This design was run with modified .lib files in place of the original ASAP7 PDK's. Gate delays, capacitances and power were changed (see the excerpt below), so these are not the results of the original ASAP7. The PDK's .lef, .gds and wire RC files are unchanged.

$ cat src/rtl/mem_copy_pkg.sv
// Shared definitions for the block-transfer engine.
//
// Contents:
//   state_t   - controller states (idle, read, write, finish)
//   MODE_COPY - mode encoding for memory-to-memory copy
//   MODE_FILL - mode encoding for constant fill
package mem_copy_pkg;

  // Controller states. RD and WR are the only states that own the memory
  // port. FIN is a single-cycle completion state.
  typedef enum logic [1:0] {
    IDLE = 2'd0,
    RD   = 2'd1,
    WR   = 2'd2,
    FIN  = 2'd3
  } state_t;

  // Transfer mode as presented on the mode input.
  localparam logic MODE_COPY = 1'b0;
  localparam logic MODE_FILL = 1'b1;

endpackage

$ cat src/rtl/mem_copy_engine.sv
// Block-transfer initiator on the data-memory port.
//
// Copies len words from src to dst, one read followed by one write per word.
// In fill mode it writes fill_val to len words starting at dst. All request
// fields are captured when a start is accepted in IDLE, so later changes on
// the request inputs do not affect a transfer in flight.
//
// Ports:
//   clk       - single clock, all state changes on its rising edge
//   rst       - synchronous active-high reset, aborts any transfer
//   start     - transfer request, only looked at in IDLE
//   mode      - 0 = copy, 1 = fill
//   src       - source base address (copy only)
//   dst       - destination base address
//   len       - word count, 0 completes immediately, DEPTH is allowed
//   fill_val  - pattern written in fill mode
//   busy      - high while the engine owns the memory port (RD/WR)
//   done      - one-cycle completion pulse
//   mem_addr  - memory address, zero when the engine is not busy
//   mem_wdata - memory write data, zero unless writing
//   mem_we    - memory write enable
//   mem_rdata - memory read data, combinational from mem_addr
module mem_copy_engine
  import mem_copy_pkg::*;
#(
  parameter int WIDTH    = 16,
  parameter int DEPTH    = 1024,
  parameter int ADD_SIZE = $clog2(DEPTH),
  parameter int LEN_SIZE = ADD_SIZE + 1
) (
  input  logic                clk,
  input  logic                rst,
  input  logic                start,
  input  logic                mode,
  input  logic [ADD_SIZE-1:0] src,
  input  logic [ADD_SIZE-1:0] dst,
  input  logic [LEN_SIZE-1:0] len,
  input  logic [WIDTH-1:0]    fill_val,
  output logic                busy,
  output logic                done,
  output logic [ADD_SIZE-1:0] mem_addr,
  output logic [WIDTH-1:0]    mem_wdata,
  output logic                mem_we,
  input  logic [WIDTH-1:0]    mem_rdata
);

  state_t              state;
  state_t              next_state;

  logic                mode_reg;
  logic [ADD_SIZE-1:0] src_ptr;
  logic [ADD_SIZE-1:0] dst_ptr;
  logic [LEN_SIZE-1:0] remaining;
  logic [WIDTH-1:0]    fill_reg;
  logic [WIDTH-1:0]    data_reg;

  logic                len_zero;
  logic                last_word;

  assign len_zero  = (len == '0);
  assign last_word = (remaining == LEN_SIZE'(1));

  // State register. Reset returns to IDLE immediately, which abandons any
  // transfer in progress without passing through FIN, so no done pulse.
  always_ff @(posedge clk) begin
    if (rst) begin
      state <= IDLE;
    end else begin
      state <= next_state;
    end
  end

  // Next-state and output decode. The port is driven to zero outside RD/WR
  // so the memory sees an inert interface whenever the core may own it.
  // The write enable is masked by rst so that asserting reset during a WR
  // cycle prevents the write that would otherwise land on that same edge.
  always_comb begin
    next_state = state;
    busy       = 1'b0;
    done       = 1'b0;
    mem_addr   = '0;
    mem_wdata  = '0;
    mem_we     = 1'b0;
    case (state)
      IDLE: begin
        if (start) begin
          if (len_zero) begin
            next_state = FIN;
          end else if (mode == MODE_FILL) begin
            next_state = WR;
          end else begin
            next_state = RD;
          end
        end
      end
      RD: begin
        busy       = 1'b1;
        mem_addr   = src_ptr;
        next_state = WR;
      end
      WR: begin
        busy      = 1'b1;
        mem_addr  = dst_ptr;
        mem_we    = ~rst;
        mem_wdata = (mode_reg == MODE_FILL) ? fill_reg : data_reg;
        if (last_word) begin
          next_state = FIN;
        end else if (mode_reg == MODE_FILL) begin
          next_state = WR;
        end else begin
          next_state = RD;
        end
      end
      FIN: begin
        done       = 1'b1;
        next_state = IDLE;
      end
      default: begin
        next_state = IDLE;
      end
    endcase
  end

  // Datapath: request latches, pointers, word counter and read buffer.
  // Request fields are captured only on an accepted non-empty start, so a
  // start seen while busy (or in FIN) cannot disturb the running transfer.
  // Pointers are ADD_SIZE bits wide and wrap naturally at the top of memory.
  always_ff @(posedge clk) begin
    if (rst) begin
      mode_reg  <= MODE_COPY;
      src_ptr   <= '0;
      dst_ptr   <= '0;
      remaining <= '0;
      fill_reg  <= '0;
      data_reg  <= '0;
    end else begin
      case (state)
        IDLE: begin
          if (start && !len_zero) begin
            mode_reg  <= mode;
            src_ptr   <= src;
            dst_ptr   <= dst;
            remaining <= len;
            fill_reg  <= fill_val;
          end
        end
        RD: begin
          data_reg <= mem_rdata;
        end
        WR: begin
          src_ptr   <= src_ptr + ADD_SIZE'(1);
          dst_ptr   <= dst_ptr + ADD_SIZE'(1);
          remaining <= remaining - LEN_SIZE'(1);
        end
        default: begin
        end
      endcase
    end
  end

endmodule

$ cat config.mk
export PLATFORM = asap7
export DESIGN_NAME = mem_copy_engine
export DESIGN_NICKNAME = d
export VERILOG_FILES = /design/src/rtl/mem_copy_pkg.sv /design/src/rtl/mem_copy_engine.sv
export SDC_FILE = /design/constraint.sdc
export NUM_CORES = 1
export LEC_CHECK = 0
export BC_NLDM_LIB_FILES = /design/modified/asap7sc7p5t_AO_RVT_FF_nldm_211120.lib /design/modified/asap7sc7p5t_INVBUF_RVT_FF_nldm_220122.lib /design/modified/asap7sc7p5t_OA_RVT_FF_nldm_211120.lib /design/modified/asap7sc7p5t_SIMPLE_RVT_FF_nldm_211120.lib /design/modified/asap7sc7p5t_SEQ_RVT_FF_nldm_220123.lib
export BUFFER_PORTS_ARGS = -buffer_cell BUFx2_ASAP7_75t_R
export CORE_UTILIZATION = 35
export CORNER = BC
export DETAILED_ROUTE_END_ITERATION = 10
export GPL_TIMING_DRIVEN = 0
export PLACE_DENSITY = 0.56
export SYNTH_ARGS = -nofsm -noshare
export SYNTH_HDL_FRONTEND = slang
export SYNTH_SLANG_ARGS = --single-unit
$ cat constraint.sdc
# times in ps, capacitances in fF
create_clock -name clk -period 435 [get_ports clk]
set_input_delay 87 -clock clk [delete_from_list [all_inputs] [get_ports clk]]
set_output_delay 87 -clock clk [all_outputs]
set_load 1 [all_outputs]
$ cat asap7_excerpts/config.mk
# Some lines of asap7/config.mk
# The design's config.mk overrides what is set with ?=.
export DONT_USE_CELLS          = *x1p*_ASAP7* *xp*_ASAP7*
export DONT_USE_CELLS          += SDF* ICG*
export MIN_ROUTING_LAYER       ?= M2
export MIN_CLK_ROUTING_LAYER   ?= M4
export MAX_ROUTING_LAYER       ?= M7
$ cat asap7_excerpts/tech.lef
# Some lines of asap7/lef/asap7_tech_1x_201209.lef
LAYER M2
  TYPE ROUTING ;
  DIRECTION HORIZONTAL ;
  WIDTH 0.018 ;
  PITCH 0.045 0.036 ;
END M2
LAYER M3
  TYPE ROUTING ;
  DIRECTION VERTICAL ;
  PITCH 0.036 ;
  WIDTH 0.018 ;
END M3
LAYER M4
  TYPE ROUTING ;
  DIRECTION HORIZONTAL ;
  PITCH 0.048 ;
  WIDTH 0.024 ;
END M4
LAYER M5
  TYPE ROUTING ;
  DIRECTION VERTICAL ;
  PITCH 0.048 ;
  WIDTH 0.024 ;
END M5
LAYER M6
  TYPE ROUTING ;
  DIRECTION HORIZONTAL ;
  PITCH 0.064 ;
  WIDTH 0.032 ;
END M6
LAYER M7
  TYPE ROUTING ;
  DIRECTION VERTICAL ;
  PITCH 0.064 ;
  WIDTH 0.032 ;
  TYPE ROUTING ;
  DIRECTION VERTICAL ;
END M7
# Some lines of asap7/lef/asap7sc7p5t_28_R_1x_220121a.lef
SITE asap7sc7p5t
  CLASS CORE ;
  SIZE 0.054 BY 0.270 ;
END asap7sc7p5t
$ cat asap7_excerpts/setRC.tcl
# Some lines of asap7/setRC.tcl
# kohm/um and fF/um, for estimates until the routed wires are extracted.
set_layer_rc -layer M2 -resistance 4.62311E-02 -capacitance 1.84542E-01
set_layer_rc -layer M3 -resistance 3.63251E-02 -capacitance 1.53955E-01
set_layer_rc -layer M4 -resistance 2.03083E-02 -capacitance 1.89434E-01
set_layer_rc -layer M5 -resistance 1.93005E-02 -capacitance 1.71593E-01
set_layer_rc -layer M6 -resistance 1.18619E-02 -capacitance 1.76146E-01
set_layer_rc -layer M7 -resistance 1.25311E-02 -capacitance 1.47030E-01
set_wire_rc -signal -resistance 3.23151E-02 -capacitance 1.73323E-01
set_wire_rc -clock -resistance 5.13971E-02 -capacitance 1.44549E-01
$ cat asap7_excerpts/modified/cells.lib
/* Modified .lib (not the original ASAP7 values) */
/* Excerpt of the modified library that the flow read. It holds, for a selection of cell families,
   the type with the most total area after synthesis of run 1. Some cells of the worst setup path
   after layout of run 1 are included. Delay tables are given for some arcs of that path, cut to the
   rows and columns near its slews and loads. Where several tables fit an arc's edges, the slowest
   sets its delay; tables that set no delay on this path are left out. The other tables are samples,
   cut to their first index points. All files have the units and conditions of the first. Other
   cells, attributes and tables are omitted. */
/* /design/modified/asap7sc7p5t_AO_RVT_FF_nldm_211120.lib (modified) */
library (asap7sc7p5t_AO_RVT_FF_nldm_211120) {
  delay_model : table_lookup;
  capacitive_load_unit (1,ff);
  leakage_power_unit : "1pW";
  time_unit : "1ps";
  voltage_unit : "1V";
  input_threshold_pct_fall : 50;
  input_threshold_pct_rise : 50;
  nom_voltage : 0.77;
  output_threshold_pct_fall : 50;
  output_threshold_pct_rise : 50;
  slew_lower_threshold_pct_fall : 10;
  slew_lower_threshold_pct_rise : 10;
  slew_upper_threshold_pct_fall : 90;
  slew_upper_threshold_pct_rise : 90;
  lu_table_template (delay_template_7x7_x1) {
    variable_1 : input_net_transition;
    variable_2 : total_output_net_capacitance;
  }
  cell (AO21x1_ASAP7_75t_R) {
    area : 0.08748;
    leakage_power () {
      value : 116.461;
    }
    pin (Y) {
      direction : output;
      function : "(A1 * A2) + (B)";
      timing () {
        related_pin : "A1";
        timing_sense : positive_unate;
        timing_type : combinational;
        cell_rise (delay_template_7x7_x1) {
          index_1 ("5, 10, 20");
          index_2 ("0.72, 1.44, 2.88");
          values ( \
            "8.98301, 10.6402, 13.6084", \
            "9.62264, 11.2825, 14.2468", \
            "10.6817, 12.3719, 15.3677" \
          );
        }
      }
    }
    pin (A1) {
      direction : input;
      capacitance : 0.601408;
    }
    pin (A2) {
      direction : input;
      capacitance : 0.615148;
    }
    pin (B) {
      direction : input;
      capacitance : 0.615429;
    }
  }
}
/* /design/modified/asap7sc7p5t_INVBUF_RVT_FF_nldm_220122.lib (modified) */
library (asap7sc7p5t_INVBUF_RVT_FF_nldm_211120) {
  lu_table_template (delay_template_7x7_x1) {
    variable_1 : input_net_transition;
    variable_2 : total_output_net_capacitance;
  }
  cell (BUFx2_ASAP7_75t_R) {
    area : 0.0729;
    leakage_power () {
      value : 148.733;
    }
    pin (Y) {
      direction : output;
      function : "A";
      timing () {
        related_pin : "A";
        timing_sense : positive_unate;
        timing_type : combinational;
        cell_fall (delay_template_7x7_x1) {
          index_1 ("5, 10, 20, 40");
          index_2 ("1.44, 2.88, 5.76, 11.52");
          values ( \
            "13.9309, 16.2297, 20.1978, 27.4175", \
            "15.6343, 17.9349, 21.8726, 29.09", \
            "18.8849, 21.1946, 25.135, 32.3086", \
            "23.8296, 26.2738, 30.3487, 37.6165" \
          );
        }
      }
    }
    pin (A) {
      direction : input;
      capacitance : 0.617435;
    }
  }
  cell (BUFx3_ASAP7_75t_R) {
    area : 0.08748;
    pin (Y) {
      direction : output;
      function : "A";
      timing () {
        related_pin : "A";
        timing_sense : positive_unate;
        timing_type : combinational;
        cell_rise (delay_template_7x7_x1) {
          index_1 ("5, 10, 20");
          index_2 ("2.88, 5.76, 11.52, 23.04");
          values ( \
            "13.8015, 16.8152, 22.3425, 33.0364", \
            "15.3687, 18.371, 23.8904, 34.5857", \
            "18.1948, 21.2102, 26.6848, 37.3837" \
          );
        }
      }
    }
    pin (A) {
      direction : input;
      capacitance : 0.742059;
    }
  }
  cell (INVx1_ASAP7_75t_R) {
    area : 0.04374;
    leakage_power () {
      value : 41.7487;
    }
    pin (Y) {
      direction : output;
      function : "!A";
    }
    pin (A) {
      direction : input;
      capacitance : 0.861482;
    }
  }
  cell (INVx2_ASAP7_75t_R) {
    area : 0.05832;
    pin (Y) {
      direction : output;
      function : "!A";
      timing () {
        related_pin : "A";
        timing_sense : negative_unate;
        timing_type : combinational;
        cell_fall (delay_template_7x7_x1) {
          index_1 ("10, 20");
          index_2 ("5.76, 11.52, 23.04");
          values ( \
            "11.1566, 17.8942, 31.1912", \
            "14.151, 21.0103, 34.3626" \
          );
        }
      }
    }
    pin (A) {
      direction : input;
      capacitance : 1.66377;
    }
  }
}
/* /design/modified/asap7sc7p5t_OA_RVT_FF_nldm_211120.lib (modified) */
library (asap7sc7p5t_OA_RVT_FF_nldm_211120) {
  lu_table_template (delay_template_7x7_x1) {
    variable_1 : input_net_transition;
    variable_2 : total_output_net_capacitance;
  }
  power_lut_template (power_template_7x7_x1) {
    variable_1 : input_transition_time;
    variable_2 : total_output_net_capacitance;
  }
  cell (OA211x2_ASAP7_75t_R) {
    area : 0.11664;
    leakage_power () {
      value : 147.226;
    }
    pin (Y) {
      direction : output;
      function : "(A1 * B * C) + (A2 * B * C)";
      timing () {
        related_pin : "B";
        timing_sense : positive_unate;
        timing_type : combinational;
        when : "(A1 * A2 * C)";
        cell_fall (delay_template_7x7_x1) {
          index_1 ("20, 40, 80");
          index_2 ("1.44, 2.88");
          values ( \
            "26.9512, 29.5141", \
            "33.1456, 35.6798", \
            "43.328, 46.0578" \
          );
        }
      }
      internal_power () {
        related_pin : "C";
        when : "(!A1 * A2 * B)";
        rise_power (power_template_7x7_x1) {
          index_1 ("5, 10, 20");
          index_2 ("1.44, 2.88, 5.76");
          values ( \
            "0.416018, 0.426894, 0.443633", \
            "0.41216, 0.422668, 0.439551", \
            "0.407372, 0.416249, 0.421426" \
          );
        }
      }
    }
    pin (A1) {
      direction : input;
      capacitance : 0.638576;
    }
    pin (A2) {
      direction : input;
      capacitance : 0.673094;
    }
    pin (B) {
      direction : input;
      capacitance : 0.51568;
    }
    pin (C) {
      direction : input;
      capacitance : 0.527768;
    }
  }
}
/* /design/modified/asap7sc7p5t_SIMPLE_RVT_FF_nldm_211120.lib (modified) */
library (asap7sc7p5t_SIMPLE_RVT_FF_nldm_250407) {
  lu_table_template (delay_template_7x7) {
    variable_1 : input_net_transition;
    variable_2 : total_output_net_capacitance;
  }
  power_lut_template (power_template_7x7) {
    variable_1 : input_transition_time;
    variable_2 : total_output_net_capacitance;
  }
  cell (AND2x2_ASAP7_75t_R) {
    area : 0.08748;
    pin (Y) {
      direction : output;
      function : "(A * B)";
      timing () {
        related_pin : "A";
        timing_sense : positive_unate;
        timing_type : combinational;
        cell_fall (delay_template_7x7) {
          index_1 ("5, 10, 20");
          index_2 ("1.44, 2.88, 5.76");
          values ( \
            "13.9016, 16.0224, 19.6275", \
            "15.5004, 17.6213, 21.2307", \
            "18.6268, 20.7487, 24.362" \
          );
        }
      }
    }
    pin (A) {
      direction : input;
      capacitance : 0.51463;
    }
    pin (B) {
      direction : input;
      capacitance : 0.52508;
    }
  }
  cell (AND3x1_ASAP7_75t_R) {
    area : 0.08748;
    cell_leakage_power : 71.5754;
    leakage_power () {
      value : 71.5754;
    }
    pin (Y) {
      direction : output;
      function : "(A * B * C)";
    }
    pin (A) {
      direction : input;
      capacitance : 0.594523;
    }
    pin (B) {
      direction : input;
      capacitance : 0.557327;
    }
    pin (C) {
      direction : input;
      capacitance : 0.587329;
    }
  }
  cell (NAND2x1_ASAP7_75t_R) {
    area : 0.08748;
    cell_leakage_power : 97.8506;
    leakage_power () {
      value : 97.8506;
    }
    pin (Y) {
      direction : output;
      function : "(!A) + (!B)";
      timing () {
        related_pin : "A";
        timing_sense : negative_unate;
        timing_type : combinational;
        cell_rise (delay_template_7x7) {
          index_1 ("5, 10, 20");
          index_2 ("0.72, 1.44");
          values ( \
            "4.88561, 6.14704", \
            "5.91821, 7.18717", \
            "7.74541, 9.25527" \
          );
        }
      }
      internal_power () {
        related_pin : "B";
        rise_power (power_template_7x7) {
          index_1 ("5, 10");
          index_2 ("0.72, 1.44, 2.88");
          values ( \
            "0.256402, 0.28033, 0.302224", \
            "0.233854, 0.254614, 0.278761" \
          );
        }
      }
    }
    pin (A) {
      direction : input;
      capacitance : 0.971082;
    }
    pin (B) {
      direction : input;
      capacitance : 0.972495;
    }
  }
  cell (NOR2x1_ASAP7_75t_R) {
    area : 0.08748;
    cell_leakage_power : 45.4142;
    leakage_power () {
      value : 45.4142;
    }
    pin (Y) {
      direction : output;
      function : "(!A * !B)";
      timing () {
        related_pin : "A";
        timing_sense : negative_unate;
        timing_type : combinational;
        cell_rise (delay_template_7x7) {
          index_1 ("5, 10, 20");
          index_2 ("0.72, 1.44, 2.88");
          values ( \
            "7.00172, 8.95111, 12.7639", \
            "8.25938, 10.271, 14.1028", \
            "9.87965, 12.278, 16.5358" \
          );
        }
      }
    }
    pin (A) {
      direction : input;
      capacitance : 1.31822;
    }
    pin (B) {
      direction : input;
      capacitance : 1.33607;
    }
  }
  cell (OR3x1_ASAP7_75t_R) {
    area : 0.08748;
    cell_leakage_power : 134.692;
    leakage_power () {
      value : 134.692;
    }
    pin (Y) {
      direction : output;
      function : "(A) + (B) + (C)";
      timing () {
        related_pin : "A";
        timing_sense : positive_unate;
        timing_type : combinational;
        cell_rise (delay_template_7x7) {
          index_1 ("5, 10, 20");
          index_2 ("0.72, 1.44, 2.88");
          values ( \
            "8.68741, 10.4975, 13.8902", \
            "9.91121, 11.7236, 15.1229", \
            "11.5828, 13.4213, 16.8671" \
          );
        }
      }
    }
    pin (A) {
      direction : input;
      capacitance : 0.882488;
    }
    pin (B) {
      direction : input;
      capacitance : 0.827802;
    }
    pin (C) {
      direction : input;
      capacitance : 0.872462;
    }
  }
  cell (XNOR2x2_ASAP7_75t_R) {
    area : 0.16038;
    cell_leakage_power : 284.032;
    leakage_power () {
      value : 284.032;
    }
    pin (Y) {
      direction : output;
      function : "(A * B) + (!A * !B)";
      timing () {
        related_pin : "A";
        timing_sense : non_unate;
        timing_type : combinational;
        cell_rise (delay_template_7x7) {
          index_1 ("5, 10");
          index_2 ("1.44, 2.88, 5.76");
          values ( \
            "12.8559, 14.2617, 16.7856", \
            "13.5722, 14.9814, 17.5027" \
          );
        }
      }
    }
    pin (A) {
      direction : input;
      capacitance : 1.49349;
    }
    pin (B) {
      direction : input;
      capacitance : 1.39979;
    }
  }
}
/* /design/modified/asap7sc7p5t_SEQ_RVT_FF_nldm_220123.lib (modified) */
library (asap7sc7p5t_SEQ_RVT_FF_nldm_220123) {
  lu_table_template (delay_template_7x7) {
    variable_1 : input_net_transition;
    variable_2 : total_output_net_capacitance;
  }
  power_lut_template (passive_power_template_7x1) {
    variable_1 : input_transition_time;
  }
  cell (DFFHQNx1_ASAP7_75t_R) {
    area : 0.2916;
    leakage_power () {
      value : 269.749;
    }
    pin (QN) {
      direction : output;
      function : "IQN";
      timing () {
        related_pin : "CLK";
        timing_sense : non_unate;
        timing_type : rising_edge;
        cell_rise (delay_template_7x7) {
          index_1 ("10, 20");
          index_2 ("0.72, 1.44, 2.88");
          values ( \
            "20.4901, 22.3992, 25.5619", \
            "21.9772, 23.9105, 27.069" \
          );
        }
      }
    }
    pin (CLK) {
      direction : input;
      capacitance : 0.579431;
      internal_power () {
        when : "(!D * !QN)";
        fall_power (passive_power_template_7x1) {
          index_1 ("5, 10");
          values ( \
            "0.744537, 0.738527" \
          );
        }
      }
    }
    pin (D) {
      direction : input;
      capacitance : 0.689698;
    }
    ff (IQN,IQNN) {
      clocked_on : "CLK";
      next_state : "!D";
    }
  }
}
# results with the modified .lib
**Use of the excerpt's cells after synthesis of run 1**

Cells by type:

| library cell | number | total area (um^2) |
|---|---|---|
| DFFHQNx1 | 66 | 19.246 |
| OA211x2 | 56 | 6.532 |
| NAND2x1 | 45 | 3.937 |
| AO21x1 | 31 | 2.712 |
| BUFx2 | 33 | 2.406 |
| INVx1 | 36 | 1.575 |
| AND3x1 | 13 | 1.137 |
| XNOR2x2 | 7 | 1.123 |
| NOR2x1 | 10 | 0.875 |
| OR3x1 | 10 | 0.875 |
| AND2x2 | 6 | 0.525 |
| BUFx3 | 4 | 0.350 |
| INVx2 | 2 | 0.117 |
| types not in the excerpt (27) | 104 | 13.443 |
| total | 423 | 54.850 |

**Cell delays on the worst setup path of the routed design of run 1**

With extracted wires. A load is pins plus wire; the timer also models wire resistance, so a delay can differ from the table's value at that load.

- Kind: reg-to-output
- Clock arrival at the launching flip-flop: 49.2 ps

Arc by arc:

| library cell | timing arc | edge in and out | wire delay to the input (ps) | input transition (ps) | output load (fF) | cell delay (ps) | output arrival (ps) |
|---|---|---|---|---|---|---|---|
| DFFHQNx1 | CLK to QN | rise to rise | 0.0 | 17.3 | 0.81 | 21.8 | 71.1 |
| BUFx3 | A to Y | rise to rise | 0.1 | 7.5 | 7.10 | 18.5 | 89.6 |
| INVx2 | A to Y | rise to fall | 0.9 | 18.9 | 5.98 | 13.5 | 104.1 |
| AND2x2 | A to Y | fall to fall | 0.5 | 19.4 | 4.13 | 22.0 | 126.7 |
| BUFx2 | A to Y | fall to fall | 0.3 | 13.5 | 9.64 | 27.0 | 153.9 |
| BUFx2 | A to Y | fall to fall | 1.7 | 30.5 | 10.90 | 33.3 | 188.9 |
| OA211x2 | B to Y | fall to fall | 2.7 | 34.7 | 0.68 | 30.1 | 221.8 |
| BUFx2 | A to Y | fall to fall | 0.1 | 8.2 | 1.35 | 14.8 | 236.6 |

- Data arrival time: 236.8 ps
- Required time: 348.0 ps
- Slack: 111.2 ps

# results with the modified .lib
==> results.json, run 1 <==
{
  "cts.sinks": 66,
  "status": "finished, final reports clean",
  "row_count": 46,
  "rsz0062_at_grt": "false",
  "synth_comb_area_leader": "compound AO/OA/AOI/OAI gates",
  "clock_latency_ps": 50,
  "synth_compound_area_share_pct": 34.3,
  "wl_m4_um": 154,
  "crit_chain": "BUFx3 > INVx2 > AND2x2 > BUFx2 > BUFx2 > OA211x2 > BUFx2",
  "end_kind": "output port",
  "grt.total_usage_pct": 8.63,
  "num_vias": 4461,
  "async_reset_ff_share_pct": 0,
  "setup_ws_ps": 111,
  "cp_max_fo": 10,
  "m3_length_um": 672,
  "drv_cap": 0,
  "first_pass_iters": 3,
  "finalClockSkew_ps": 2.86,
  "die_y_um": 14.5,
  "portBuffers": 95,
  "syn_nets": 490,
  "maxSlewHeadroom_pct": 82.2,
  "post_drt_via_cell_ratio": 7.15,
  "cts_tree": "built",
  "die_w_um": 14.5,
  "drive_gt1_share_pct": 46.8,
  "drc": 0,
  "htreeDepth": 3,
  "cellLeakagePower_nw": 61.4,
  "post-route-period-util_pct": 74.4,
  "nets": 596,
  "power.density_nw_per_um2": 9910,
  "pre_cts_ws_ps": 159,
  "ys_warn_count": 1,
  "clk_path_buf_depth": 2,
  "path_clk_slew_ps": 17,
  "yosys_register_bits": 66,
  "grt_pass1_wl_um": 2230,
  "core_area_um2": 155,
  "synth_area_um2": 54.9,
  "drt_iter0_drc": 76,
  "yosys.area_share.simple_pct": 18.3,
  "antenna_left": 0,
  "fmax_mhz": 3090,
  "routed_wl_um": 1470,
  "area_growth_pct": 19.9,
  "ctsResizeCount": 0,
  "synth_fa_ha_area_share_pct": 0,
  "slowest_delay_ps": 33,
  "crit_type": "reg -> out",
  "setup_viol_count_final": 0,
  "synth_cell_types": 40,
  "ctsRootBufferMaster": "BUFx4",
  "slowest_stage": "BUFx2",
  "io_pins": 96,
  "p_total_uw": 652,
  "drv_slew": 0,
  "worstPathRequired_ps": 348,
  "numCtsBuffers": 9,
  "syn_area_per_cell_um2": 0.130,
  "hold_viol": 0,
  "gp_congestion": 0.585,
  "dieArea_um2": 211,
  "yosysSeqAreaShare_pct": 35.1,
  "ys.flop_type": "DFFHQNx1",
  "place_area_um2": 64.5,
  "worst_pin_slew_ps": 56.9,
  "grt_max_degree": 11,
  "crit_arrival_ps": 237,
  "hpwl_um": 1100,
  "critPathMostFrequentCell": "BUFx2",
  "final_cell_area_um2": 65.8,
  "ir_drop_mv": 1.88,
  "startpoint_type": "flop",
  "hold_buffers": 0,
  "hold_path.class": "reg -> reg",
  "synthCells": 423,
  "cts_setup_buffers": 0,
  "fin_crit_ps": 324,
  "wl_m2_um": 589,
  "setup_tns_ps": 0,
  "diodes": 0,
  "overflow": 0,
  "wl_per_cell_um": 2.35,
  "start_util_pct": 35.4,
  "synth_xor_area_share_pct": 2.66,
  "grt_pass1_vias": 4244
}
==> per-layer routing <==
metal  up-vias  part of all wire (%)  track usage [%]
M6           0                     0                0
M4          49                    11             3.62
M1        1733                     -                -
M5           0                   3.3             2.30
M2        2403                    40             19.7
M3         276                    46             16.4
M7           -                     0                0
==> synth_stat cells (8+ instances only) <==
cell type / count / area (um2)
INVx1: 36 / 1.57
AND3x1: 13 / 1.14
OA211x2: 56 / 6.53
OA21x2: 15 / 1.53
AO21x1: 31 / 2.71
NOR2x1: 10 / 0.875
AOI21x1: 10 / 1.17
NAND2x1: 45 / 3.94
OR3x1: 10 / 0.875
OAI22x1: 11 / 1.60
BUFx2: 33 / 2.41
OAI21x1: 8 / 0.933
DFFHQNx1: 66 / 19.2
AO32x1: 9 / 1.05
==> layout make-up <==
cell class,instances,area (um2)
Inverter,38,1.69
Buffer,43,3.63
Clock inverter,3,0.204
Sequential cell,66,19.2
Tap cell,92,2.68
Multi-Input combinational cell,276,30.3
Fill cell,826,89.2
Clock buffer,11,1.11
Timing Repair Buffer,95,6.93
==> through the flow <==
step	hold slack [ps]	utilization [%]	cells
2_1_floorplan	23.6	-	423
3_3_place_gp	24.6	41.6	610
3_5_place_dp	24.9	41.6	610
4_1_cts	24.9	42.5	624
5_1_grt	26.0	42.5	624
6_report	25.0	42.5	624
==> cells by family (layout without fill, tap and decap cells) <==
family	count (synthesis)	in the layout
AOI/OAI and AO/OA	159	159
xor gates and xnor gates	9	9
buffers and inverters	81	190
DFF	66	66
and+or+nand+nor	108	108
==> worst paths after layout <==
check,to,from,slack [ps],cells after the start
max,mem_wdata[2],state[1],111,7
min,dst_ptr[4],dst_ptr[4],25,1
max reg2reg,remaining[8],state[1],253,7
min reg2reg,dst_ptr[4],dst_ptr[4],25,1
==> layout by cell type (no fill, tap or decap), drive strengths merged, types with 3 or more instances in the layout <==
| cell | instances |
|---|---|
| AOI22 | 5 |
| AND3 | 13 |
| OR2 | 5 |
| DFFHQN | 66 |
| NAND2 | 45 |
| BUF | 149 |
| OR3 | 11 |
| OAI22 | 11 |
| XNOR2 | 8 |
| AO32 | 9 |
| OA211 | 56 |
| OAI21 | 8 |
| INV | 41 |
| AND2 | 6 |
| OR5 | 3 |
| OR4 | 6 |
| NOR2 | 11 |
| AOI221 | 7 |
| AOI21 | 10 |
| AO221 | 3 |
| AO21 | 31 |
| AND4 | 3 |
| OA21 | 15 |
==> worst max-delay path: cells and delay by family, from the launching register on <==
family | cells | cell delay (ps)
simple gates | 1 | 22
flops | 1 | 22
compound gates | 1 | 30
buf+inv | 5 | 107
==> power breakdown <==
part | switching (mW) | internal, mW
sequential | 0.0194 | 0.264
clock | 0.0895 | 0.0668
combinational | 0.0957 | 0.116
Power figures use the tool's default switching activity.
==> inputs of run 2 (changes only) <==
- clock period: 435 -> 300 ps (I/O delays scaled with it)
# results with the modified .lib
==> results.json, run 2 (synthesis results as in run 1) <==
{
  "reg2regPathDepth": 7,
  "ir_drop_mv": 2.73,
  "final_cell_area_um2": 65.8,
  "die_y_um": 14.5,
  "pre_cts_ws_ps": 58.1,
  "seqPwrFrac_pct": 43.5,
  "num_vias": 4467,
  "p_sw_uw": 297,
  "status": "finished, final reports clean",
  "antenna_left": 0,
  "worst_pin_slew_ps": 56.9,
  "cp_max_fo": 10,
  "regToRegStartpoint": "state[1]",
  "row_count": 46,
  "hold_path.class": "reg -> reg",
  "drv_slew": 0,
  "setup.worst_path.start": "state[1]",
  "numCtsBuffers": 9,
  "pwr-share-comb_pct": 32.5,
  "crit_arrival_ps": 229,
  "maxSlewHeadroom_pct": 82.2,
  "wl_per_cell_um": 2.35,
  "die_w_um": 14.5,
  "final_cell_mix": "128 x BUFx2, 66 x DFFHQNx1, 56 x OA211x2",
  "gp_congestion": 0.585,
  "cts_tree": "built",
  "area_growth_pct": 19.9,
  "cts.sinks": 66,
  "ctsRootBufferMaster": "BUFx4",
  "routed_wl_um": 1470,
  "fmax_mhz": 3460,
  "cts_setup_buffers": 0,
  "fill_cells": 827,
  "place_area_um2": 64.5,
  "p_int_uw": 648,
  "startpoint_type": "flop",
  "grt_pass1_wl_um": 2230,
  "ff_latch_area_um2": 19.2,
  "grt.total_usage_pct": 8.63,
  "ctsResizeCount": 0,
  "clock_latency_ps": 50,
  "worstPathRequired_ps": 240,
  "multi_input_area_um2": 30.3,
  "final_common_cell": "BUFx2",
  "drt_iter0_drc": 76,
  "swShare_pct": 31.4,
  "post-route-period-util_pct": 96.3,
  "rsz0062_at_grt": "false",
  "m3_length_um": 672,
  "p_clk_share_pct": 24.0,
  "wl_m4_um": 155,
  "hpwl_um": 1100,
  "first_pass_iters": 3,
  "core_area_um2": 155,
  "dieArea_um2": 211,
  "drive_gt1_share_pct": 46.8,
  "hp-start": "dst_ptr[4]",
  "finalClockSkew_ps": 2.86,
  "whs_path_depth": 1,
  "wl_m2_um": 590,
  "end_kind": "output port",
  "crit_type": "reg -> out",
  "power.density_nw_per_um2": 14400,
  "setup_tns_ps": 0,
  "fin_crit_ps": 289,
  "io_pins": 96,
  "start_util_pct": 35.4,
  "clk_path_buf_depth": 2,
  "overflow": 0,
  "setup_viol_count_final": 0,
  "drc": 0,
  "grt_pass1_vias": 4244,
  "hold_buffers": 0,
  "grt_max_degree": 11,
  "path_clk_slew_ps": 17,
  "diodes": 0,
  "hold_viol": 0,
  "htreeDepth": 3,
  "cellLeakagePower_nw": 61.4,
  "post_drt_via_cell_ratio": 7.16,
  "portBuffers": 95,
  "drv_cap": 0,
  "setup_ws_ps": 11.0,
  "nets": 596
}
## run 2: cell type report
type                    instances  share of cell area (%)
clock buffers                  11                    1.68
multi-input cells             276                    46.0
inverters                      38                    2.57
clock inverters                 3                   0.310
flip-flops and latches         66                    29.3
repair buffers                 95                    10.5
plain buffers                  43                    5.54
well taps                      92                    4.08
## run 2: worst paths after layout
| path | to | slack [ps] |
|---|---|---|
| hold reg to reg | dst_ptr[4] | 25 |
| hold / removal | dst_ptr[4] | 25 |
| setup reg to reg | remaining[8] | 118 |
| setup / recovery | mem_wdata[2] | 11 |
## run 2: metrics by stage
| step | hold slack, ps | total power [mW] | cells | util, % |
|---|---|---|---|---|
| 6_report | 25.0 | 0.945 | 624 | 42.5 |
| 3_5_place_dp | 24.9 | 0.730 | 610 | 41.6 |
| 2_1_floorplan | 23.6 | 0.671 | 423 | - |
| 3_3_place_gp | 24.6 | 0.729 | 610 | 41.6 |
| 5_1_grt | 21.7 | 0.974 | 624 | 42.5 |
| 4_1_cts | 23.5 | 0.950 | 624 | 42.5 |
## run 2: layer usage
layer  share of wire [%]  vias up  track usage [%]
M7                     0        -                0
M6                     0        0                0
M4                    11       49             3.62
M1                     -     1733                -
M2                    40     2405             19.7
M3                    46      280             16.4
M5                   3.3        0             2.30
## run 2: power groups by stage
| stage | registers [mW] | logic [mW] | clock network [mW] |
|---|---|---|---|
| 2_1_floorplan | 0.421 | 0.250 | 0 |
| 3_3_place_gp | 0.423 | 0.306 | 0 |
| 3_5_place_dp | 0.424 | 0.306 | 0 |
| 4_1_cts | 0.412 | 0.308 | 0.231 |
| 5_1_grt | 0.413 | 0.319 | 0.242 |
| 6_report | 0.412 | 0.307 | 0.227 |
## run 2: critical path: stages (launching register included)
cell and delay (ps):
DFFHQNx1 22, BUFx3 19, INVx2 14, AND2x2 22
BUFx2 27, BUFx3 28, OA211x2 27, BUFx2 15
==> inputs of run 3 (changes only) <==
- ABC_AREA: default -> 1
- PLACE_DENSITY: 0.56 -> 0.55
# results with the modified .lib
==> results.json, run 3 <==
{
  "worstPathRequired_ps": 240,
  "maxSlewHeadroom_pct": 79.8,
  "start_util_pct": 35.3,
  "synthCells": 572,
  "slowest_delay_ps": 23,
  "reg2regPathDepth": 10,
  "grt_max_degree": 13,
  "power.density_nw_per_um2": 13700,
  "final_common_cell": "BUFx2",
  "yosys-top-cells-area": "DFFHQNx1 29%, NAND2x1 14%, OA21x2 11%",
  "whs_path_depth": 3,
  "syn_area_per_cell_um2": 0.117,
  "status": "finished, final reports clean",
  "synth_cell_types": 29,
  "yosys-top-cells-count": "107 x NAND2x1, 81 x INVx1, 73 x OA21x2, 66 x DFFHQNx1, 54 x AOI21x1",
  "setup_viol_count_final": 0,
  "yosysSeqAreaShare_pct": 28.7,
  "first_pass_iters": 5,
  "syn_nets": 639,
  "clk_path_buf_depth": 2,
  "grt.total_usage_pct": 8.20,
  "area_growth_pct": 17.4,
  "fmax_mhz": 3660,
  "nets": 744,
  "diodes": 0,
  "num_vias": 4971,
  "row_count": 51,
  "yosys_register_bits": 66,
  "drive_gt1_share_pct": 37.0,
  "overflow": 0,
  "hpwl_um": 1270,
  "wl_per_cell_um": 2.12,
  "critPathMostFrequentCell": "BUFx6f",
  "yosysTopAreaCell": "DFFHQNx1",
  "drc": 0,
  "cts_tree": "built",
  "hold_viol": 0,
  "crit_type": "reg -> out",
  "routed_wl_um": 1660,
  "async_reset_ff_share_pct": 0,
  "fin_crit_ps": 273,
  "ctsRootBufferMaster": "BUFx4",
  "ys_warn_count": 1,
  "ys.flop_type": "DFFHQNx1",
  "die_w_um": 15.9,
  "finalClockSkew_ps": 3.11,
  "cts_setup_buffers": 0,
  "fill_cells": 1047,
  "die_y_um": 15.9,
  "antenna_left": 0,
  "multi_input_area_um2": 39.9,
  "dpl.cell_count": 768,
  "hold_path.class": "in -> reg",
  "stdcell_count": 784,
  "clock_latency_ps": 51,
  "core_area_um2": 190,
  "io_pins": 96,
  "ctsResizeCount": 0,
  "drt_iter0_drc": 52,
  "crit_chain": "BUFx6f > INVx2 > NAND2x2 > INVx3 > BUFx6f > BUFx6f > OA21x2 > OA21x2 > BUFx2",
  "cellLeakagePower_nw": 75.3,
  "gp_congestion": 0.562,
  "synth_top_area_share_pct": 28.7,
  "cts.sinks": 66,
  "startpoint_type": "flop",
  "hold_buffers": 0,
  "grt_pass1_vias": 4888,
  "crit_arrival_ps": 213,
  "synth_area_um2": 67.2,
  "final_cell_mix": "110 x BUFx2, 107 x NAND2x1, 81 x INVx1",
  "setup_tns_ps": 0,
  "drv_slew": 0,
  "htreeDepth": 3,
  "yosysMostFrequentCell": "NAND2x1",
  "end_kind": "output port",
  "ir_drop_mv": 3.93,
  "grt_pass1_wl_um": 2520,
  "drv_cap": 0,
  "post_drt_via_cell_ratio": 6.34,
  "portBuffers": 94,
  "dieArea_um2": 251,
  "slowest_stage": "DFFHQNx1",
  "cp_max_fo": 10,
  "numCtsBuffers": 9,
  "path_clk_slew_ps": 21,
  "post-route-period-util_pct": 91.0,
  "rsz0062_at_grt": "false",
  "worst_pin_slew_ps": 64.6,
  "ff_latch_area_um2": 19.2
}
## run 3: area by class of cell
type	instances	share of cell area [%]
multi-input combinational	377	50.6
sequential	66	24.4
timing repair buffer	94	8.69
inverter	94	5.55
buffer	35	4.62
tap	102	3.77
clock buffer	11	1.87
clock inverter	5	0.481
## run 3: path summary, 6_finish.rpt
path / start / slack [ps] / end
hold / removal: src[8] / 23 / src_ptr[8]
setup reg to reg: state[0] / 143 / remaining[1]
setup / recovery: state[1] / 27 / mem_wdata[8]
hold reg to reg: src_ptr[1] / 25 / src_ptr[1]
## run 3: critical path: cells and delay by family (launching register included)
| family | cells | cell delay (ps) |
|---|---|---|
| DFF | 1 | 23 |
| AOI/OAI and AO/OA | 2 | 30 |
| buffers and inverters | 6 | 90 |
| and+or+nand+nor | 1 | 10 |
## run 3: report_power, final
group,total [mW],switching [mW],internal [mW]
sequential,0.411,0.0271,0.384
combinational,0.366,0.195,0.171
clock,0.299,0.153,0.147
total,1.08,0.375,0.701
## run 3: cells by family (layout without fill, tap and decap cells)
| kind of cell | Yosys count | count (layout) | share of synthesized area [%] |
|---|---|---|---|
| buffers and inverters | 129 | 239 | 11.9 |
| and+or+nand+nor | 193 | 193 | 29.4 |
| AOI/OAI and AO/OA | 178 | 178 | 28.5 |
| xor gates and xnor gates | 6 | 6 | 1.43 |
| DFF | 66 | 66 | 28.7 |
## run 3: metal layers
metal | vias up | wire (um) | GRT usage [%]
M1 | 2032 | - | -
M2 | 2682 | 692 | 18.5
M3 | 211 | 778 | 16.2
M4 | 46 | 133 | 2.93
M5 | 0 | 57 | 2.40
M6 | 0 | 0 | 0
M7 | - | 0 | 0
## run 3: per-stage QoR
| step | util [%] | hold slack (ps) | instance area (um2) | power (mW) | setup slack, ps |
|---|---|---|---|---|---|
| 6_report | 41.4 | 23.3 | 78.8 | 1.08 | 26.9 |
| 5_1_grt | 41.4 | 20.1 | 78.8 | 1.11 | 16.5 |
| 4_1_cts | 41.4 | 21.8 | 78.8 | 1.08 | 27.0 |
| 3_5_place_dp | 40.4 | 24.7 | 77.0 | 0.791 | 64.5 |
| 3_3_place_gp | 40.4 | 24.6 | 77.0 | 0.789 | 65.8 |
| 2_1_floorplan | - | 23.7 | 67.2 | 0.725 | 99.5 |
